[config.mk]
export PLATFORM = asap7
export DESIGN_NAME = reg_file_mp
export DESIGN_NICKNAME = d
export VERILOG_FILES = /design/src/rtl/reg_file_mp.sv
export SDC_FILE = /design/constraint.sdc
export NUM_CORES = 1
export LEC_CHECK = 0
export ABC_AREA = 1
export BUFFER_PORTS_ARGS = -buffer_cell BUFx2_ASAP7_75t_R
export CAP_MARGIN = 20
export CORE_ASPECT_RATIO = 1.75
export CORE_MARGIN = 1.5
export CORE_UTILIZATION = 40
export CORNER = WC
export CTS_CLUSTER_SIZE = 30
export DETAILED_ROUTE_END_ITERATION = 12
export GPL_ROUTABILITY_DRIVEN = 0
export PLACE_DENSITY = 0.72
export SLEW_MARGIN = 20
export SYNTH_ARGS = -nofsm -noshare
export SYNTH_HDL_FRONTEND = slang
export SYNTH_SLANG_ARGS = --single-unit
[constraint.sdc]
# times in ps, capacitances in fF
create_clock -name CLK -period 665 [get_ports CLK]
set_input_delay 166.25 -clock CLK [delete_from_list [all_inputs] [get_ports CLK]]
set_output_delay 166.25 -clock CLK [all_outputs]
set_load 3 [all_outputs]
[src/rtl/reg_file_mp.sv]
// Multi-port register file: one write port, two registered read ports and a clear sequencer.
// Define REG_FILE_MP_BYPASS_EN for write-first forwarding on read/write collisions (default read-first).
module reg_file_mp #(
    parameter int WIDTH     = 8,
    parameter int DEPTH     = 4,
    parameter int INIT_BASE = 2
) (
    input  logic                       CLK,
    input  logic                       RST,
    input  logic                       WE,
    input  logic [$clog2(DEPTH)-1:0]   WADDR,
    input  logic [WIDTH-1:0]           WDATA,
    input  logic                       RE_A,
    input  logic [$clog2(DEPTH)-1:0]   RADDR_A,
    output logic [WIDTH-1:0]           DOUT_A,
    output logic                       RVALID_A,
    input  logic                       RE_B,
    input  logic [$clog2(DEPTH)-1:0]   RADDR_B,
    output logic [WIDTH-1:0]           DOUT_B,
    output logic                       RVALID_B,
    input  logic                       CLR,
    output logic                       BUSY
);
    localparam int AW = $clog2(DEPTH);

    typedef enum logic {IDLE, CLEAR} state_t;

    state_t            state_q, state_d;
    logic [AW-1:0]     cnt_q, cnt_d;
    logic [WIDTH-1:0]  regs_q [DEPTH];
    logic [WIDTH-1:0]  dout_a_q, dout_b_q;
    logic              rvalid_a_q, rvalid_b_q;
    logic              wr_ok;

    function automatic logic [WIDTH-1:0] init_val(input int i);
        return WIDTH'(INIT_BASE + i);
    endfunction

    // DEPTH need not be a power of two, so the top of the address space can be unmapped.
    function automatic logic in_rng(input logic [AW-1:0] a);
        return {1'b0, a} < (AW+1)'(DEPTH);
    endfunction

    function automatic logic [WIDTH-1:0] rd_val(input logic [AW-1:0] a);
        logic [WIDTH-1:0] v;
        v = '0;
        if (in_rng(a)) begin
            v = regs_q[a];
`ifdef REG_FILE_MP_BYPASS_EN
            if (wr_ok && (WADDR == a)) v = WDATA;
`endif
        end
        return v;
    endfunction

    assign wr_ok = WE && (state_q == IDLE) && in_rng(WADDR);

    always_comb begin
        state_d = state_q;
        cnt_d   = cnt_q;
        case (state_q)
            IDLE: begin
                if (CLR) begin
                    state_d = CLEAR;
                    cnt_d   = '0;
                end
            end
            CLEAR: begin
                if (cnt_q == AW'(DEPTH - 1)) begin
                    state_d = IDLE;
                    cnt_d   = '0;
                end else begin
                    cnt_d = cnt_q + 1'b1;
                end
            end
            default: state_d = IDLE;
        endcase
    end

    always_ff @(posedge CLK or posedge RST) begin
        if (RST) begin
            state_q <= IDLE;
            cnt_q   <= '0;
        end else begin
            state_q <= state_d;
            cnt_q   <= cnt_d;
        end
    end

    // Clear writes own the array while busy; user writes during CLEAR are simply lost.
    always_ff @(posedge CLK or posedge RST) begin
        if (RST) begin
            for (int i = 0; i < DEPTH; i++) regs_q[i] <= init_val(i);
        end else if (state_q == CLEAR) begin
            regs_q[cnt_q] <= init_val(int'(cnt_q));
        end else if (wr_ok) begin
            regs_q[WADDR] <= WDATA;
        end
    end

    always_ff @(posedge CLK or posedge RST) begin
        if (RST) begin
            dout_a_q   <= '0;
            dout_b_q   <= '0;
            rvalid_a_q <= 1'b0;
            rvalid_b_q <= 1'b0;
        end else begin
            rvalid_a_q <= RE_A;
            rvalid_b_q <= RE_B;
            if (RE_A) dout_a_q <= rd_val(RADDR_A);
            if (RE_B) dout_b_q <= rd_val(RADDR_B);
        end
    end

    assign DOUT_A   = dout_a_q;
    assign DOUT_B   = dout_b_q;
    assign RVALID_A = rvalid_a_q;
    assign RVALID_B = rvalid_b_q;
    assign BUSY     = (state_q == CLEAR);

endmodule

==> run summary <==
M2 Usage GRT: 10.47%
First-pass GRT wire length: 1553 um
Hpwl dp: 841.2 um
Fill count: 674
Area Overhead vs Synth: 17.18%
WS Path Type: reg2out
Row count: 53
Hold_buf cts: 0
Leakage: 492.8 nW
Vias per cell: 5.694
DIE AREA: 197.1 sq um
Most frequent cells in the layout: INVx1 (55), DFFASRHQNx1 (53), TIEHIx1 (53), NOR2x1 (45), OAI21x1 (41)
Slew HR: 27.61%
Pwr Density: 4863 nW/um^2
Footprint of the multi-input gates: 23.90 sq um
Max_cap viols: 0
H-tree depth: 2
CP arrival: 400 ps
CP endpoint kind: output port
Share of layout cells above drive strength 1: 19.69%
Fmax achieved: 1766 MHz
Final nets: 466
Final hold violations: 0
FFs w/ async S/R, synth: 100.0%
M4 Use GR: 1.511%
Critical path required time: 499 ps
Port bufs: 38
Synth Register Bits: 53
M3 usage: 14.80%
Total setup buffers inserted after CTS: 0
Commonest non-fill, non-tap cell in the layout: INVx1
Routed Antenna Nets: 0
1st-iter DRT viols: 28
Post-cts sizing count: 0
Min-Delay Path Class: reg2reg
Final Util: 47.52%
Primary FF master, synth: DFFASRHQNx1
Min cycle time layout: 566.1 ps
Slew @ Worst Pin: 231.6 ps
Clk slew on worst S/H paths: 46 ps
RSZ-0062 raised after global routing: false
Final count of negative-setup-slack endpoints: 0
Maximum vdd drop: 1.833 mV
Gate Count Post-Synth: 361
Register area share after synthesis: 41.91%
Seq. cell area: 20.09 sq um
Total number of yosys warnings: 1
TritonCTS Buffers: 5
Initial core utilization: 40.55%
Startpoint Class: flip-flop
Final global-route overflow total: 0
Cell Area, Synth: 47.94 sq um
Status: completed
I/O pins: 39
Via count: 3149
Largest net degree at the start of global routing: 18
Setup TNS: 0 ps
N_diodes: 0
Clk buf depth: 2
Most Used Layer, Global Route: M3
GRT Overall Usage: 6.326%
Period utilization: 85.13%
Die Ht: 17.48 um
Critical Path Fanout Max: 13
Area of the core: 118.2 sq um
Clock Skew: 7.544 ps
Worst-skew pair later-pin latency: 89 ps
Synthesized area per cell: 0.1328 sq um
Root Driver: BUFx4
Total wire length: 966 um
TritonCTS clock tree: built
Pre-antenna DRT Iters: 3
Distinct cells, synth: 23
DRC violations left: 0
Die Span X: 11.28 um
Mean routed wirelength per cell: 1.747 um
Vias in the first global route: 3096
Fin. max-slew vios: 0
Total clock sinks: 53
-- report_power, final --
group	total (mW)	leakage, nW	switching (mW)	internal [mW]
clock	0.0428	16.0	0.0255	0.0172
combinational	0.118	359	0.0745	0.0433
sequential	0.112	118	0.0232	0.0889
-- synthesized netlist by cell type, types with 2 or more instances --
cell type / instances / area share (%)
INVx1: 56 / 5.1
DFFASRHQNx1: 53 / 42
NOR2x1: 45 / 8.2
OAI21x1: 41 / 10
AOI21x1: 40 / 9.7
NAND2x1: 36 / 6.6
OR3x1: 21 / 3.8
OA21x2: 19 / 4.0
AND2x2: 13 / 2.4
BUFx2: 8 / 1.2
OAI22x1: 7 / 2.1
BUFx3: 6 / 1.1
AND3x1: 2 / 0.36
AO21x1: 2 / 0.36
INVx2: 2 / 0.24
NAND3x1: 2 / 0.67
NOR3x1: 2 / 0.67
-- flip-flops by register name, summed over array words and instances (netlist names) --
name      cells
BUSY          1
DOUT_A        8
DOUT_B        8
RVALID_A      1
RVALID_B      1
cnt_q         2
regs_q       32
-- worst max-delay path: stages, from the launching register on --
cell and delay (ps):
DFFASRHQNx1 191, INVx4 64, BUFx2 57
-- routing by layer --
layer	vias up	share of wire, %	routed length [um]
M1	1267	-	-
M2	1736	29	284
M3	108	58	561
M4	38	5.0	48
M5	0	7.5	72
M6	0	0	0
M7	-	0	0
-- final cells by class --
class	instances	area share, %
Timing Repair Buffer	41	5.684
Multi-Input combinational cell	233	42.54
Clock inverter	2	0.3634
Inverter	59	4.750
Tie cell	53	4.127
Clock buffer	6	1.272
Tap cell	106	5.502
Sequential cell	53	35.76
-- cells by family after synthesis --
logic type | synth area share [%]
and+or+nand+nor | 23.60
AOI/OAI and AO/OA | 26.25
buffers and inverters | 8.151
DFF | 41.91
other | 0.09124
-- stage by stage --
step	hold WS, ps	power (mW)	cells	cell area (sq um)	worst slack, ps
6_report	80.75	0.2732	553	56.18	98.89
3_3_place_gp	83.24	0.2303	543	54.91	179.4
4_1_cts	82.20	0.2738	553	56.18	95.39
2_1_floorplan	78.86	0.2121	413	50.21	159.4
5_1_grt	81.17	0.2834	553	56.18	83.84
3_5_place_dp	82.95	0.2330	545	55.26	172.2
-- worst paths after layout --
kind                                            start                     end  slack (ps)  cells past startpoint
worst max-delay path                   BUSY$_DFF_PP0_                    BUSY          99                      2
worst min-delay path            regs_q[1]$_DFFE_PP0P_   regs_q[1]$_DFFE_PP0P_          81                      1
worst max register to register         BUSY$_DFF_PP0_  regs_q[27]$_DFFE_PP0P_         209                      4
worst min register to register  regs_q[1]$_DFFE_PP0P_   regs_q[1]$_DFFE_PP0P_          81                      1
max in group asynchronous                         RST   DOUT_B[7]$_DFFE_PP0P_         415                      4
min in group asynchronous                         RST    cnt_q[1]$_DFFE_PP0P_          85                      2
(Power assumes the default switching activity.)
